<file path="config.mk">
export PLATFORM = ihp-sg13g2
export DESIGN_NAME = ram_port_arbiter
export DESIGN_NICKNAME = d
export VERILOG_FILES = /design/src/rtl/ram_port_arbiter.sv
export SDC_FILE = /design/constraint.sdc
export NUM_CORES = 1
export LEC_CHECK = 0
export BUFFER_PORTS_ARGS = -buffer_cell sg13g2_buf_2
export CORE_AREA = 25 25 88 91
export CTS_BUF_LIST = sg13g2_buf_2 sg13g2_buf_4 sg13g2_buf_8
export DETAILED_ROUTE_END_ITERATION = 8
export DIE_AREA = 0 0 113 116
export PLACE_DENSITY_LB_ADDON = 0.3
export RECOVER_POWER = 100
export SYNTH_ARGS = -nofsm -noshare
export SYNTH_HDL_FRONTEND = slang
export SYNTH_SLANG_ARGS = --single-unit
</file>
<file path="constraint.sdc">
create_clock -name clk -period 2.2 [get_ports clk]
set_input_delay 0.22 -clock clk [delete_from_list [all_inputs] [get_ports clk]]
set_output_delay 0.22 -clock clk [all_outputs]
set_load 0.02 [all_outputs]
</file>
<file path="src/rtl/ram_port_arbiter.sv">
// ram_port_arbiter
// Shares RAM port A between two requesters with one access per cycle.
// Requesters take turns round-robin. Read data returns to the right requester
// one cycle after its read is granted.
// A write is held off for one cycle after a granted read. Without this, the
// RAM write-through path would overwrite the read data on ram_qA.
// Optional feature macro: RAM_ARB_LOCK_EN adds lock0/lock1 and the LOCK0/LOCK1
// states, so a requester can keep the port for a burst.
//
// Handshake: requester N's access is accepted in a cycle when reqN && gntN.
// gntN is combinational and depends only on inputs and registered state.
// Requester N may change its request after acceptance.
// A read accepted in cycle T returns exactly once, in cycle T+1,
// as rvalidN = 1 with rdataN valid. There is no backpressure on the return.
module ram_port_arbiter #(
  parameter int DATA_WIDTH    = 8,
  parameter int ADDRESS_WIDTH = 8
) (
  input  logic                     clk,
  input  logic                     rst,
  input  logic                     req0,
  input  logic                     req1,
  input  logic                     we0,
  input  logic                     we1,
  input  logic [ADDRESS_WIDTH-1:0] addr0,
  input  logic [ADDRESS_WIDTH-1:0] addr1,
  input  logic [DATA_WIDTH-1:0]    data0,
  input  logic [DATA_WIDTH-1:0]    data1,
`ifdef RAM_ARB_LOCK_EN
  input  logic                     lock0,
  input  logic                     lock1,
`endif
  output logic                     gnt0,
  output logic                     gnt1,
  output logic                     rvalid0,
  output logic                     rvalid1,
  output logic [DATA_WIDTH-1:0]    rdata0,
  output logic [DATA_WIDTH-1:0]    rdata1,
  output logic [ADDRESS_WIDTH-1:0] ram_addrA,
  output logic [DATA_WIDTH-1:0]    ram_dataA,
  output logic                     ram_weA,
  input  logic [DATA_WIDTH-1:0]    ram_qA,
  output logic [1:0]               o_dbg_state
);

  typedef enum logic [1:0] {
    ST_ARB   = 2'd0,
    ST_LOCK0 = 2'd1,
    ST_LOCK1 = 2'd2
  } state_t;

  // Requester of the most recent accepted access (1 after reset, so 0 wins first tie)
  logic r_last;
  // A read was accepted last cycle; its data is on ram_qA this cycle
  logic r_ret_pend;
  // Which requester that pending read belongs to
  logic r_ret_id;

  // Lock currently held by requester N (state LOCKn and lockN still high)
  logic w_hold0;
  logic w_hold1;
  logic w_elig0;
  logic w_elig1;
  logic w_acc_read;

`ifdef RAM_ARB_LOCK_EN
  state_t r_state;

  assign w_hold0     = (r_state == ST_LOCK0) && lock0;
  assign w_hold1     = (r_state == ST_LOCK1) && lock1;
  assign o_dbg_state = r_state;

  // Lock FSM: enter LOCKn when n is accepted with lockN; leave on the first cycle lockN drops.
  // On the release cycle normal arbitration applies, so the other requester may lock immediately.
  always_ff @(posedge clk) begin
    if (rst) begin
      r_state <= ST_ARB;
    end else begin
      case (r_state)
        ST_ARB: begin
          if (gnt0 && lock0)      r_state <= ST_LOCK0;
          else if (gnt1 && lock1) r_state <= ST_LOCK1;
        end
        ST_LOCK0: begin
          if (!lock0) r_state <= (gnt1 && lock1) ? ST_LOCK1 : ST_ARB;
        end
        ST_LOCK1: begin
          if (!lock1) r_state <= (gnt0 && lock0) ? ST_LOCK0 : ST_ARB;
        end
        default: r_state <= ST_ARB;
      endcase
    end
  end
`else
  assign w_hold0     = 1'b0;
  assign w_hold1     = 1'b0;
  assign o_dbg_state = ST_ARB;
`endif

  // A write is blocked while a read return occupies ram_qA; the other requester is blocked during a lock
  assign w_elig0 = req0 && !(we0 && r_ret_pend) && !w_hold1;
  assign w_elig1 = req1 && !(we1 && r_ret_pend) && !w_hold0;

  // Round-robin grant: on a tie the requester that did not go last wins
  always_comb begin
    gnt0 = 1'b0;
    gnt1 = 1'b0;
    if (!rst) begin
      if (w_elig0 && w_elig1) begin
        gnt0 = r_last;
        gnt1 = !r_last;
      end else begin
        gnt0 = w_elig0;
        gnt1 = w_elig1;
      end
    end
  end

  // Steer the winner onto port A; idle port is driven to all zeros
  always_comb begin
    ram_addrA = '0;
    ram_dataA = '0;
    ram_weA   = 1'b0;
    if (gnt0) begin
      ram_addrA = addr0;
      ram_dataA = data0;
      ram_weA   = we0;
    end else if (gnt1) begin
      ram_addrA = addr1;
      ram_dataA = data1;
      ram_weA   = we1;
    end
  end

  assign w_acc_read = (gnt0 && !we0) || (gnt1 && !we1);

  // Round-robin history and read-return bookkeeping
  always_ff @(posedge clk) begin
    if (rst) begin
      r_last     <= 1'b1;
      r_ret_pend <= 1'b0;
      r_ret_id   <= 1'b0;
    end else begin
      if (gnt0 || gnt1) begin
        r_last <= gnt1;
      end
      r_ret_pend <= w_acc_read;
      if (w_acc_read) begin
        r_ret_id <= gnt1;
      end
    end
  end

  // Return path: gated by rst so a read accepted just before reset is dropped
  assign rvalid0 = !rst && r_ret_pend && !r_ret_id;
  assign rvalid1 = !rst && r_ret_pend &&  r_ret_id;
  assign rdata0  = rvalid0 ? ram_qA : '0;
  assign rdata1  = rvalid1 ? ram_qA : '0;

endmodule

</file>
<file path="ihp-sg13g2_excerpts/config.mk">
# Excerpt of ihp-sg13g2/config.mk
# A value set with ?= is a default, which the design's own settings replace.
export DONT_USE_CELLS += \
sg13g2_lgcp_1 \
sg13g2_sighold \
sg13g2_slgcp_1 \
sg13g2_dfrbp_2
export IO_PLACER_V ?= Metal2
export IO_PLACER_H ?= Metal3
export MIN_ROUTING_LAYER    ?= Metal2
export MAX_ROUTING_LAYER    ?= Metal5
</file>
<file path="ihp-sg13g2_excerpts/tech.lef">
# Excerpt of ihp-sg13g2/lef/sg13g2_tech.lef
LAYER Metal2
  TYPE ROUTING ;
  DIRECTION VERTICAL ;
  PITCH 0.48 ;
  WIDTH 0.20 ;
END Metal2
LAYER Metal3
  TYPE ROUTING ;
  DIRECTION HORIZONTAL ;
  PITCH 0.42 ;
  WIDTH 0.20 ;
END Metal3
LAYER Metal4
  TYPE ROUTING ;
  DIRECTION VERTICAL ;
  PITCH 0.48 ;
  WIDTH 0.20 ;
END Metal4
LAYER Metal5
  TYPE ROUTING ;
  DIRECTION HORIZONTAL ;
  PITCH 0.42 ;
  WIDTH 0.20 ;
END Metal5
# Excerpt of ihp-sg13g2/lef/sg13g2_stdcell.lef
SITE CoreSite
  CLASS CORE ;
  SIZE 0.48 BY 3.78 ;
END CoreSite
</file>
<file path="ihp-sg13g2_excerpts/setRC.tcl">
# Excerpt of ihp-sg13g2/setRC.tcl
# Resistance in kohm and capacitance in pF, per um of wire. Final timing uses extracted values instead.
set_layer_rc -layer Metal2 -resistance 2.53519E-03 -capacitance 1.69121E-04
set_layer_rc -layer Metal3 -resistance 1.54329E-03 -capacitance 1.82832E-04
set_layer_rc -layer Metal4 -resistance 6.31424E-04 -capacitance 1.66454E-04
set_layer_rc -layer Metal5 -resistance 6.84051E-04 -capacitance 8.57431E-05
set_wire_rc -signal -resistance 2.07259E-03 -capacitance 1.73072E-04
set_wire_rc -clock -resistance 2.48603E-03 -capacitance 1.44812E-04
</file>
<file path="ihp-sg13g2_excerpts/cells.lib">
/* Excerpt of the cell library that the flow read, with its values unchanged. It holds, for a
   selection of cell families, the type with the most instances after synthesis (run 1). It also
   covers part of the worst setup path after synthesis (run 1). Delay tables are given for some arcs
   of that path, cut to the rows and columns near its slews and loads. Of an arc's conditions, only
   those that set its delay on the path are kept. Everything else is left out. */
/* ihp-sg13g2/lib/sg13g2_stdcell_typ_1p20V_25C.lib */
library (sg13g2_stdcell_typ_1p20V_25C) {
  delay_model : table_lookup;
  capacitive_load_unit (1,pf);
  leakage_power_unit : "1pW";
  time_unit : "1ns";
  voltage_unit : "1V";
  nom_temperature : 25;
  nom_voltage : 1.2;
  operating_conditions (sg13g2_stdcell_typ_1p20V_25C) {
    process : 1;
    temperature : 25;
    voltage : 1.2;
  }
  lu_table_template (TIMING_DELAY_7x7ds1) {
    variable_1 : input_net_transition;
    variable_2 : total_output_net_capacitance;
  }
  cell (sg13g2_a221oi_1) {
    area : 14.5152;
    pin (Y) {
      direction : "output";
      function : "!((A1*A2)+(B1*B2)+C1)";
      timing () {
        related_pin : "B2";
        timing_sense : negative_unate;
        timing_type : combinational;
        when : "(A1 * !A2 * B1 * !C1)";
        cell_rise (TIMING_DELAY_7x7ds1) {
          index_1 ("0.0186, 0.0966");
          index_2 ("0.001, 0.0234");
          values ( \
            "0.107336, 0.3069", \
            "0.136267, 0.33759" \
          );
        }
      }
    }
    pin (A1) {
      direction : "input";
      capacitance : 0.00296655;
    }
    pin (A2) {
      direction : "input";
      capacitance : 0.00300247;
    }
    pin (B1) {
      direction : "input";
      capacitance : 0.00292453;
    }
    pin (B2) {
      direction : "input";
      capacitance : 0.00302059;
    }
    pin (C1) {
      direction : "input";
      capacitance : 0.0028559;
    }
  }
  cell (sg13g2_a22oi_1) {
    area : 10.8486;
    cell_leakage_power : 138.865;
    pin (Y) {
      direction : "output";
      function : "!((A1*A2)+(B1*B2))";
      timing () {
        related_pin : "A2";
        timing_sense : negative_unate;
        timing_type : combinational;
        when : "(A1 * B1)";
        cell_fall (TIMING_DELAY_7x7ds1) {
          index_1 ("0.0186, 0.0966");
          index_2 ("0.001, 0.0234");
          values ( \
            "0.0483823, 0.143352", \
            "0.0785711, 0.180684" \
          );
        }
      }
    }
    pin (A1) {
      direction : "input";
      capacitance : 0.00310361;
    }
    pin (A2) {
      direction : "input";
      capacitance : 0.00309569;
    }
    pin (B1) {
      direction : "input";
      capacitance : 0.00303787;
    }
    pin (B2) {
      direction : "input";
      capacitance : 0.00301539;
    }
  }
  cell (sg13g2_and2_1) {
    area : 9.072;
    cell_leakage_power : 137.61;
    pin (X) {
      direction : "output";
      function : "(A*B)";
      timing () {
        related_pin : "B";
        timing_sense : positive_unate;
        timing_type : combinational;
        cell_fall (TIMING_DELAY_7x7ds1) {
          index_1 ("0.0186, 0.0966");
          index_2 ("0.001, 0.0234");
          values ( \
            "0.0614448, 0.117965", \
            "0.0973659, 0.155017" \
          );
        }
      }
    }
    pin (A) {
      direction : "input";
      capacitance : 0.00254256;
    }
    pin (B) {
      direction : "input";
      capacitance : 0.00253612;
    }
  }
  cell (sg13g2_buf_1) {
    area : 7.2576;
    cell_leakage_power : 110.317;
    pin (X) {
      direction : "output";
      function : "A";
    }
    pin (A) {
      direction : "input";
      capacitance : 0.00226339;
    }
  }
  cell (sg13g2_buf_8) {
    area : 23.5872;
    pin (X) {
      direction : "output";
      function : "A";
      timing () {
        related_pin : "A";
        timing_sense : positive_unate;
        timing_type : combinational;
        cell_rise (TIMING_DELAY_7x7ds1) {
          index_1 ("0.0186, 0.0966");
          index_2 ("0.001, 0.1872");
          values ( \
            "0.0558704, 0.128711", \
            "0.0936785, 0.167695" \
          );
        }
      }
    }
    pin (A) {
      direction : "input";
      capacitance : 0.00856578;
    }
  }
  cell (sg13g2_nor2_1) {
    area : 7.2576;
    cell_leakage_power : 82.9235;
    pin (Y) {
      direction : "output";
      function : "!(A+B)";
      timing () {
        related_pin : "B";
        timing_sense : negative_unate;
        timing_type : combinational;
        cell_rise (TIMING_DELAY_7x7ds1) {
          index_1 ("0.0186, 0.0966");
          index_2 ("0.001, 0.0234, 0.039");
          values ( \
            "0.0354437, 0.167884, 0.257977", \
            "0.0583183, 0.203188, 0.293381" \
          );
        }
      }
    }
    pin (A) {
      direction : "input";
      capacitance : 0.00304068;
    }
    pin (B) {
      direction : "input";
      capacitance : 0.00291906;
    }
  }
}
</file>
# After elaboration in Yosys (flattened, before gate mapping)
# Cells that the tools add are included.
# op_classes
bitwise	0
n_lt_le_gt_ge	0
shifts	0
addsub	0
n_reduce_logical	19
eq_ne	0
n_mul	0
div_mod_pow	0
n_mux	12
# op_table
op	count
$mux 8	6
$logic_and 1x1->1	10
$logic_not 1->1	7
$mux 1	6
$logic_or 1x1->1	2
# totals
ramBits	0
in_bits	46
latchBits	0
romBits	0
n_memories	0
word_cells	34
regBits	3

# Logic depth before layout (Yosys ltp)
# Gate-level depths: netlist (run 1).
# logic_depth
ltp_word	8
ltp_mapped	6

# Worst setup path before layout (run 1)
# No wires, ideal clock.
# synth_timing
path_type	input -> output
startpoint	input port req0
endpoint	output port ram_addrA[0]
path_stages	6
t_arrival_ns	0.871
setup_slack_ns	1.109
required_time_ns	1.980
cell_sequence	and2_1 a221oi_1 buf_4 buf_8 a22oi_1 nor2_1
# synth_via
elab_chain_len	6
word_cells_on_any_way	8
cone_classes	6 x mux; 2 x reduce/logical
# synth_rtl
element	line	rtl
from (decl)	21	input logic req0,
$logic_and 1x1->1 (*)	101	assign w_elig0 = req0 && !(we0 && r_ret_pend) && !w_hold1;
$logic_and 1x1->1	109	if (w_elig0 && w_elig1) begin
$mux 1	109	
$mux 1	108	if (!rst) begin
$mux 8	128	end else if (gnt1) begin
$mux 8 (*)	124	if (gnt0) begin
to (decl)	39	output logic [ADDRESS_WIDTH-1:0] ram_addrA,
# Mark *: on every way between the ends. The rest lies on a longest branch, timed or not.

# Worst setup path after layout (run 1)
# layout_timing
startpoint	register r_ret_pend
endpoint	output port ram_addrA[6]
# layout_via
elab_chain_len	8
word_cells_on_any_way	13
cone_classes	6 x mux; 7 x reduce/logical
# layout_rtl
element	line	rtl
from (decl)	55	logic r_ret_pend;
from (signal assigned)	147	r_ret_pend <= w_acc_read;
$logic_and 1x1->1, on equally long branches	101, 102	
$logic_not 1->1, on equally long branches	101, 102	
$logic_and 1x1->1, on equally long branches	101, 102	
$logic_and 1x1->1	109	
$mux 1	109	
$mux 1	108	
$mux 8	128	
$mux 8 (*)	124	
# Marked as above.

# Use of the excerpt's cells after synthesis (run 1)
# synth_cells_by_type
cell	count	area_um2
and2_1	19	172.4
a22oi_1	18	195.3
nor2_1	18	130.6
buf_1	6	43.5
buf_8	2	47.2
a221oi_1	2	29.0
types not in the excerpt (14)	32	399.2
total	97	1017.2

# Cell delays on the worst setup path before layout (run 1)
# No wires, ideal clock.
# synth_path_start
path_type	input -> output
input_arrival_ns	0.2200
# synth_path_arcs
cell	arc	edge_in_out	in_slew_ns	load_cap_pF	arc_delay_ns
and2_1	B to X	fall to fall	0.0000	0.0060	0.0655
a221oi_1	B2 to Y	fall to rise	0.0308	0.0039	0.1374
buf_4	A to X	rise to rise	0.1182	0.0307	0.1457
buf_8	A to X	rise to rise	0.0509	0.0306	0.0832
a22oi_1	A2 to Y	rise to fall	0.0301	0.0028	0.0607
nor2_1	B to Y	fall to rise	0.0444	0.0200	0.1588
# synth_path_end
t_arrival_ns	0.8713
required_time_ns	1.9800
setup_slack_ns	1.1087

==> impl_metrics.ini, run 1 <==
[placed_design]
port_buffers = 82
placed_cell_area_sq_um = 1729
globalplace.congestion = 0.5961
hpwl_um = 4421
numPlacedInstances = 181
pre_cts_slack_ns = 0.6305

[floorplanning]
ios = 85
core-area_sq_um = 4010
fp-row-count = 17
n_tap_cell = 0
die_height_um = 116
die_w_um = 113
start_util_pct = 25.38
die_area_sq_um = 13110

[setup_path]
path_max_fanout = 8
arrival_ns = 1.47
setup.worst_path.start_class = flip-flop
path_class = flip-flop to output pin
reg2reg_to = r_ret_id
critPathSlowestCell = a221oi_1
ff2ff_path_depth = 4
slowest_delay_ns = 0.43
r2r_setup_slack_ns = 1.47
required_ns = 1.98
critPathTopFamily = compound AO/OA/AOI/OAI gates
path_common_cell = buf_1
cp_num_buf_inv = 2
r2r_start = r_ret_pend
crit_chain = nand2_1, a221oi_1, buf_1, a22oi_1, nor2_1, buf_1
end_kind = output pin

[clock_network]
post_cts.repair.setup_buffers = 0
cts_buffers = 3
insertion_delay_ns = 0.13
root_buffer = buf_2
cts_resized = 0
cts_tree = built
h-tree-depth = 1
cts_buffer_depth = 2
cts-hold-fix-buffers = 0
path_clk_slew_ns = 0.03
cts.sinks = 3

[worst_hold_path]
worstHoldStart = rst
holdPathEnd = r_ret_id
hp-class = input pin to flip-flop
holdPathStages = 2

[power_and_ir_drop]
peakVddDrop_mv = 0.6531
p_per_area_nw_per_um2 = 139.7
p_leak_nw = 147.7

[timing]
period_share_pct = 76.99
finClkSkew_ns = 0.00007652
rsz0062_at_grt = false
tns_ns = 0
postLayoutSetupSlackWorst_ns = 0.5063
fanout_violations = 0
final-hold-violation-count = 0
setup_viol = 0
relSlewSlack_pct = 80.33
post-route-min-period_ns = 1.694
fmax_mhz = 590.4
slew_viol_final = 0
worst_slew_pin_slew_ns = 0.4932

[cells_and_area]
syn_to_final_growth_pct = 66.31
nets = 232
multiInputGateArea_sq_um = 709.4
final_layout_size_suffix_gt1_share_pct = 25.95
fillCellCount = 296
diodes = 0
finalInstanceArea_sq_um = 1693
regArea_sq_um = 147.0
fin_cells = 185

[synthesis]
syn_inst = 97
netlist_area_sq_um = 1018
yosys_warnings = 1
ys_types = 20
synth_seq_area_share_pct = 14.45
synth_area_per_cell_sq_um = 10.49
synth-seq-cells = 3

[global_routing]
grt_pass1_vias = 915
grt_max_degree = 9
grt_first_pass_wirelength_um = 6624
antenna_found_initial = 0
gr-total-overflow = 0
grt_usage_pct = 4.822

[routing]
vias = 928
first_pass_iters = 4
drt-initial-drc-count = 36
antenna_left = 0
via_per_inst = 5.016
wl_um = 4856
wl_per_cell_um = 26.25
drc = 0

[run]
cap_violations = 0

[status]
outcome = finished, final reports clean
-- report_power, final --
group	total, W	switching, W	internal, W
sequential	0.0000803	0.00000327	0.0000771
clock	0.0000440	0.0000160	0.0000279
combinational	0.000112	0.0000629	0.0000493
total	0.000237	0.0000822	0.000154
-- metal layers --
metal	wire (um)	part of all wire (%)	global-route usage [%]	vias up
Metal2	2183	45	10.30	417
Metal1	-	-	-	499
Metal5	0	0	0	-
Metal4	29	0.60	0	0
Metal3	2643	54	9.043	12
-- flip-flops by register name (all words and copies together) (netlist names) --
signal,flops
r_ret_pend,1
r_ret_id,1
r_last,1
-- final cells by class --
cell class              count  share of cell area [%]
repair buffers             91                   43.73
multi-input cells          77                   41.91
flip-flops and latches      3                   8.682
tie cells                   5                   2.144
clock buffers               3                   1.608
inverters                   5                   1.608
clock inverters             1                  0.3215
-- worst reg2reg max path, stage by stage (launching register included) --
cell and delay, ns:
dfrbpq_1 0.24, nand2_1 0.11, a21o_1 0.14, a21oi_1 0.07
nor3_1 0.04
-- placed cells by master (no fill, tap or decap) --
master    instances
a21o_1            1
a21oi_1           2
a221oi_1          2
a22oi_1          18
and2_1           19
buf_1            47
buf_2            47
dfrbpq_1          3
inv_1             6
nand2_1           4
nand2b_1          1
nand3_1           1
nor2_1           18
nor2b_1           4
nor2b_2           1
nor3_1            4
o21ai_1           2
tiehi             3
tielo             2
-- worst max path at each step --
| stage | from | to | slack (ns) | depth (start not counted) |
|---|---|---|---|---|
| 2_1_floorplan | req0 | ram_addrA[0] | 1.11 | 6 |
| 3_3_place_gp | req1 | ram_addrA[3] | 0.67 | 7 |
| 3_5_place_dp | req1 | ram_addrA[5] | 0.63 | 7 |
| 4_1_cts | r_ret_pend | ram_addrA[5] | 0.52 | 6 |
| 5_1_grt | r_ret_pend | ram_dataA[6] | 0.33 | 6 |
| 6_report | r_ret_pend | ram_addrA[6] | 0.51 | 6 |
-- synthesized netlist by cell type, drive strengths merged --
| cell | instances | area (sq um) |
|---|---|---|
| a21o | 1 | 12.70 |
| a21oi | 2 | 18.14 |
| a221oi | 2 | 29.03 |
| a22oi | 18 | 195.3 |
| and2 | 19 | 172.4 |
| buf | 10 | 119.8 |
| dfrbpq | 3 | 147.0 |
| inv | 5 | 27.22 |
| nand2 | 4 | 29.03 |
| nand2b | 1 | 9.072 |
| nand3 | 1 | 9.072 |
| nor2 | 18 | 130.6 |
| nor2b | 5 | 48.99 |
| nor3 | 4 | 36.29 |
| o21ai | 2 | 18.14 |
| tiehi | 1 | 7.258 |
| tielo | 1 | 7.258 |
-- per-stage QoR --
| step | total power, W | util (%) | hold WS, ns |
|---|---|---|---|
| after CTS | 0.0002441 | 43.94 | 0.2507 |
| after global routing | 0.0002548 | 42.22 | 0.3073 |
| after detailed placement | 0.0001992 | 43.12 | 0.3016 |
| after global placement | 0.0001977 | 43.12 | 0.3028 |
| after floorplan | 0.0001479 | - | 0.2777 |
| final | 0.0002366 | 42.22 | 0.2931 |
-- kinds of logic (layout without fill, tap and decap cells) --
group | count (synthesis) | in the layout | synth area share (%)
buffers and inverters | 15 | 100 | 14.45
DFF | 3 | 3 | 14.45
and+or+nand+nor | 52 | 52 | 42.81
other | 2 | 5 | 1.427
AOI/OAI and AO/OA | 25 | 25 | 26.87
(Power assumes the default switching activity.)
==> inputs of run 2 (changes only) <==
Clock period 2.2 ns to 1.5 ns, I/O delays scaled along.
==> run 2 against run 1 <==
  * Final area up 4.0%
  * Critical endpoint is now ram_dataA[5]
  * Routed wire length up 6.3%
  * Utilization up 1.7 points
  * Clock skew up 0.0011 ns
==> impl_metrics.ini, run 2 (same netlist as run 1, synthesis figures left out) <==
[status]
outcome = finished, final reports clean

[setup_path]
path_max_fanout = 7
ff2ff_path_depth = 4
reg2reg_to = r_ret_id
setup.worst_path.start_class = flip-flop
end_kind = output pin
r2r_setup_slack_ns = 0.77
startpoint = r_ret_pend
arrival_ns = 1.23
path_class = flip-flop to output pin
r2r_start = r_ret_pend
required_ns = 1.35

[routing]
wl_per_cell_um = 27.17
drc = 0
antenna_left = 0
via_per_inst = 5.184
vias = 985
wl_um = 5162
first_pass_iters = 4
drt-initial-drc-count = 48

[global_routing]
gr-total-overflow = 0
metal3_usage_pct = 9.239
use_metal2_pct = 11.36
grt_first_pass_wirelength_um = 7207
grt_max_degree = 9
globalRoutemetal4Util_pct = 0
grt_pass1_vias = 960
busiest_layer = Metal2
antenna_found_initial = 0
grt_usage_pct = 5.112

[clock_network]
cts.sinks = 3
cts_buffers = 3
path_clk_slew_ns = 0.03
h-tree-depth = 1
root_buffer = buf_2
cts_buffer_depth = 2
cts_tree = built
insertion_delay_ns = 0.13
cts-hold-fix-buffers = 0

[cells_and_area]
top_regs = r_last: 1 flops, r_ret_id: 1 flops, r_ret_pend: 1 flops
nets = 237
final_layout_size_suffix_gt1_share_pct = 30.00
diodes = 0
syn_to_final_growth_pct = 72.91
fillCellCount = 303
final_common_cell = buf_2
utilization_pct = 43.89
layout_common_cells = buf_2, buf_1, and2_1
regArea_sq_um = 147.0
finalInstanceArea_sq_um = 1760
multiInputGateArea_sq_um = 709.4

[floorplanning]
core-area_sq_um = 4010
die_w_um = 113
die_height_um = 116
ios = 85
start_util_pct = 25.38
n_tap_cell = 0
die_area_sq_um = 13110
fp-row-count = 17

[timing]
setup_viol = 0
final-hold-violation-count = 0
rsz0062_at_grt = false
period_share_pct = 92.28
slew_viol_final = 0
fmax_mhz = 722.4
post-route-min-period_ns = 1.384
worst_slew_pin_slew_ns = 0.1511
fanout_violations = 0
relSlewSlack_pct = 93.98
tns_ns = 0
finClkSkew_ns = 0.001213

[placed_design]
port_buffers = 82
placed_cell_area_sq_um = 1760
hpwl_um = 4679
globalplace.congestion = 0.5938

[power_and_ir_drop]
p_leak_nw = 142.8
p_per_area_nw_per_um2 = 206.1
peakVddDrop_mv = 1.076

[worst_hold_path]
holdPathEnd = r_ret_id
worstHoldStart = rst
hp-class = input pin to flip-flop
holdPathStages = 2

[run]
cap_violations = 0
run 2: cell count changes in the layout (fill, tap and decap cells not counted):
cell,delta
buf_2,+8
buf_1,-4
buf_8,+1
run 2: worst max path at each step:
stage                               to  slack (ns)  cells after the start
after floorplan           ram_addrA[0]        0.48                      6
after global placement    ram_addrA[5]        0.24                      8
after detailed placement  ram_addrA[6]        0.16                      7
after CTS                 ram_addrA[6]       0.002                      7
after global routing      ram_dataA[5]        0.02                      7
final                     ram_dataA[5]        0.12                      7
run 2: power breakdown:
group | switching, W | internal (W)
clock | 0.0000238 | 0.0000409
sequential | 0.00000475 | 0.000113
combinational | 0.0000983 | 0.0000817
run 2: layout make-up:
type,count,share of cell area [%]
Timing Repair Buffer,96,45.88
Multi-Input combinational cell,77,40.31
Sequential cell,3,8.350
Tie cell,5,2.062
Clock buffer,3,1.546
Inverter,5,1.546
Clock inverter,1,0.3093
run 2: critical path, stage by stage, from the launching register on:
cell      delay, ns
dfrbpq_1       0.24
nand2_1        0.11
a221oi_1       0.16
buf_1          0.16
buf_1          0.13
a22oi_1        0.08
nor2_1         0.08
buf_1          0.14
run 2: repair_timing:
item / CTS / global route
gates resized for setup: 0 / 2
endpoints found under the setup margin: 0 / 13
setup buffers: 0 / 3
run 2: routing by layer:
layer,wire [um],vias up
Metal3,2635,34
Metal4,120,0
Metal2,2406,440
Metal1,-,511
Metal5,0,-
run 2: through the flow:
stage | worst slack, ns | hold slack, ns | total power [W] | instances
after floorplan | 0.4800 | 0.2087 | 0.0002170 | 100
after global placement | 0.2409 | 0.3011 | 0.0002952 | 183
after detailed placement | 0.1600 | 0.3138 | 0.0003008 | 183
after CTS | 0.001519 | 0.1924 | 0.0003667 | 187
after global routing | 0.01502 | 0.1983 | 0.0003864 | 190
final | 0.1157 | 0.1967 | 0.0003627 | 190
==> inputs of run 3 (changes only) <==
Settings changed: SETUP_SLACK_MARGIN from default to 0.4.
==> run 3 against run 2 <==
  * Register-to-register slack better by 0.02 ns
  * Utilization is 4.9 points higher
  * First-iteration DRC count is 35% higher
  * Highest routed layer unchanged
==> impl_metrics.ini, run 3 (same netlist as run 1, synthesis figures left out) <==
[clock_network]
cts_buffer_depth = 2
h-tree-depth = 1
cts_tree = built
cts-hold-fix-buffers = 0
path_clk_slew_ns = 0.03
cts_buffers = 3
root_buffer = buf_2
cts.sinks = 3
insertion_delay_ns = 0.13

[routing]
wl_per_cell_um = 29.14
first_pass_iters = 4
antenna_left = 0
wl_metal2_um = 2925
wl_um = 5799
vias = 1033
via_per_inst = 5.191
wl_metal4_um = 56
drt-initial-drc-count = 65
wl_metal3_um = 2817
drc = 0

[placed_design]
numPlacedInstances = 183
placed_cell_area_sq_um = 1760
globalplace.congestion = 0.5938
port_buffers = 82
hpwl_um = 4679

[power_and_ir_drop]
p_per_area_nw_per_um2 = 199.9
power_switching_w = 0.0001344
p_leak_nw = 135.6
power_frac_clock_pct = 16.6
p_comb_share_pct = 53.8
p_sw_share_pct = 34.36
seq_power_share_pct = 29.6
total_power_w = 0.0003910
power.internal_w = 0.0002565
peakVddDrop_mv = 1.610

[cells_and_area]
syn_to_final_growth_pct = 92.16
final_common_cell = buf_2
fin_cells = 199
layout_common_cells = buf_2, buf_1, and2_1, a22oi_1, nor2_1
diodes = 0
finalInstanceArea_sq_um = 1956
fillCellCount = 283
top_regs = r_last: 1 flops, r_ret_id: 1 flops, r_ret_pend: 1 flops
final_layout_size_suffix_gt1_share_pct = 36.18
nets = 246

[setup_path]
r2r_start = r_ret_pend
startpoint = r_last
path_common_cell = buf_1
critPathTopFamily = buffers and inverters
cp_num_buf_inv = 3
end_kind = output pin
path_class = flip-flop to output pin
crit_chain = and2_2, a221oi_1, buf_1, buf_8, a22oi_1, nor2_1, buf_1
critPathSlowestCell = dfrbpq_1
path_max_fanout = 8
required_ns = 1.35
slowest_delay_ns = 0.19
arrival_ns = 1.17
setup.worst_path.start_class = flip-flop

[timing]
finClkSkew_ns = 0.001289
post-route-min-period_ns = 1.321
fmax_mhz = 757.1
period_share_pct = 88.06
relSlewSlack_pct = 93.65
slew_viol_final = 0
final-hold-violation-count = 0
tns_ns = 0
rsz0062_at_grt = true
fanout_violations = 0
setup_viol = 0
worst_slew_pin_slew_ns = 0.1591

[global_routing]
grt_pass1_vias = 976
antenna_found_initial = 0
grt_first_pass_wirelength_um = 7488
gr-total-overflow = 0
grt_max_degree = 9
grt_usage_pct = 5.331

[run]
cap_violations = 0

[worst_hold_path]
worstHoldStart = rst
hp-class = input pin to flip-flop

[floorplanning]
ios = 85
core-area_sq_um = 4010
die_height_um = 116
fp-row-count = 17
die_w_um = 113
n_tap_cell = 0
die_area_sq_um = 13110
start_util_pct = 25.38

[status]
outcome = finished, final reports clean
-- run 3: changes by cell type in the layout (fill, tap and decap cells not counted), sizes merged --
cell / before / now
buf: 99 / 108
-- run 3: power by group through the flow --
stage	sequential (W)	clock [W]	combinational, W
floorplan	0.000117	0	0.0000997
global placement	0.000118	0	0.000177
detailed placement	0.000119	0	0.000182
CTS	0.000117	0.0000664	0.000203
global route	0.000117	0.0000733	0.000224
finish	0.000116	0.0000649	0.000210
-- run 3: cell type report --
class	count	area [sq um]	area share (%)
clock inverter	1	5.443	0.2783
clock buffer	3	27.22	1.391
tie	5	36.29	1.855
multi-input combinational	77	714.9	36.55
timing repair buffer	105	997.9	51.02
inverter	5	27.22	1.391
sequential	3	147.0	7.514
-- run 3: path summary, 6_finish.rpt --
path	end	slack [ns]	depth (start not counted)
hold reg to reg	r_ret_id	0.33	2
setup reg to reg	r_ret_id	0.79	4
hold / removal	r_ret_id	0.19	2
setup / recovery	ram_addrA[4]	0.18	7
-- run 3: timing repair --
action | 4_1_cts | 5_1_grt
setup buffers | 7 | 5
setup endpoints to repair | 28 | 34
gates resized for setup | 16 | 25
cloned | 0 | 0
pin swaps | 9 | 21
-- run 3: per-layer routing --
layer / vias up / global-route usage (%) / share of wire, %
Metal1: 531 / - / -
Metal2: 481 / 12.24 / 50
Metal3: 21 / 9.323 / 49
Metal4: 0 / 0 / 0.97
Metal5: - / 0 / 0
-- run 3: stage by stage --
step	setup slack [ns]	util, %	hold slack, ns
after global routing	0.08566	48.78	0.1926
after global placement	0.2409	43.89	0.3011
final	0.1791	48.78	0.1943
after floorplan	0.4800	-	0.2087
after CTS	0.2777	47.74	0.1994
after detailed placement	0.1600	43.89	0.3138
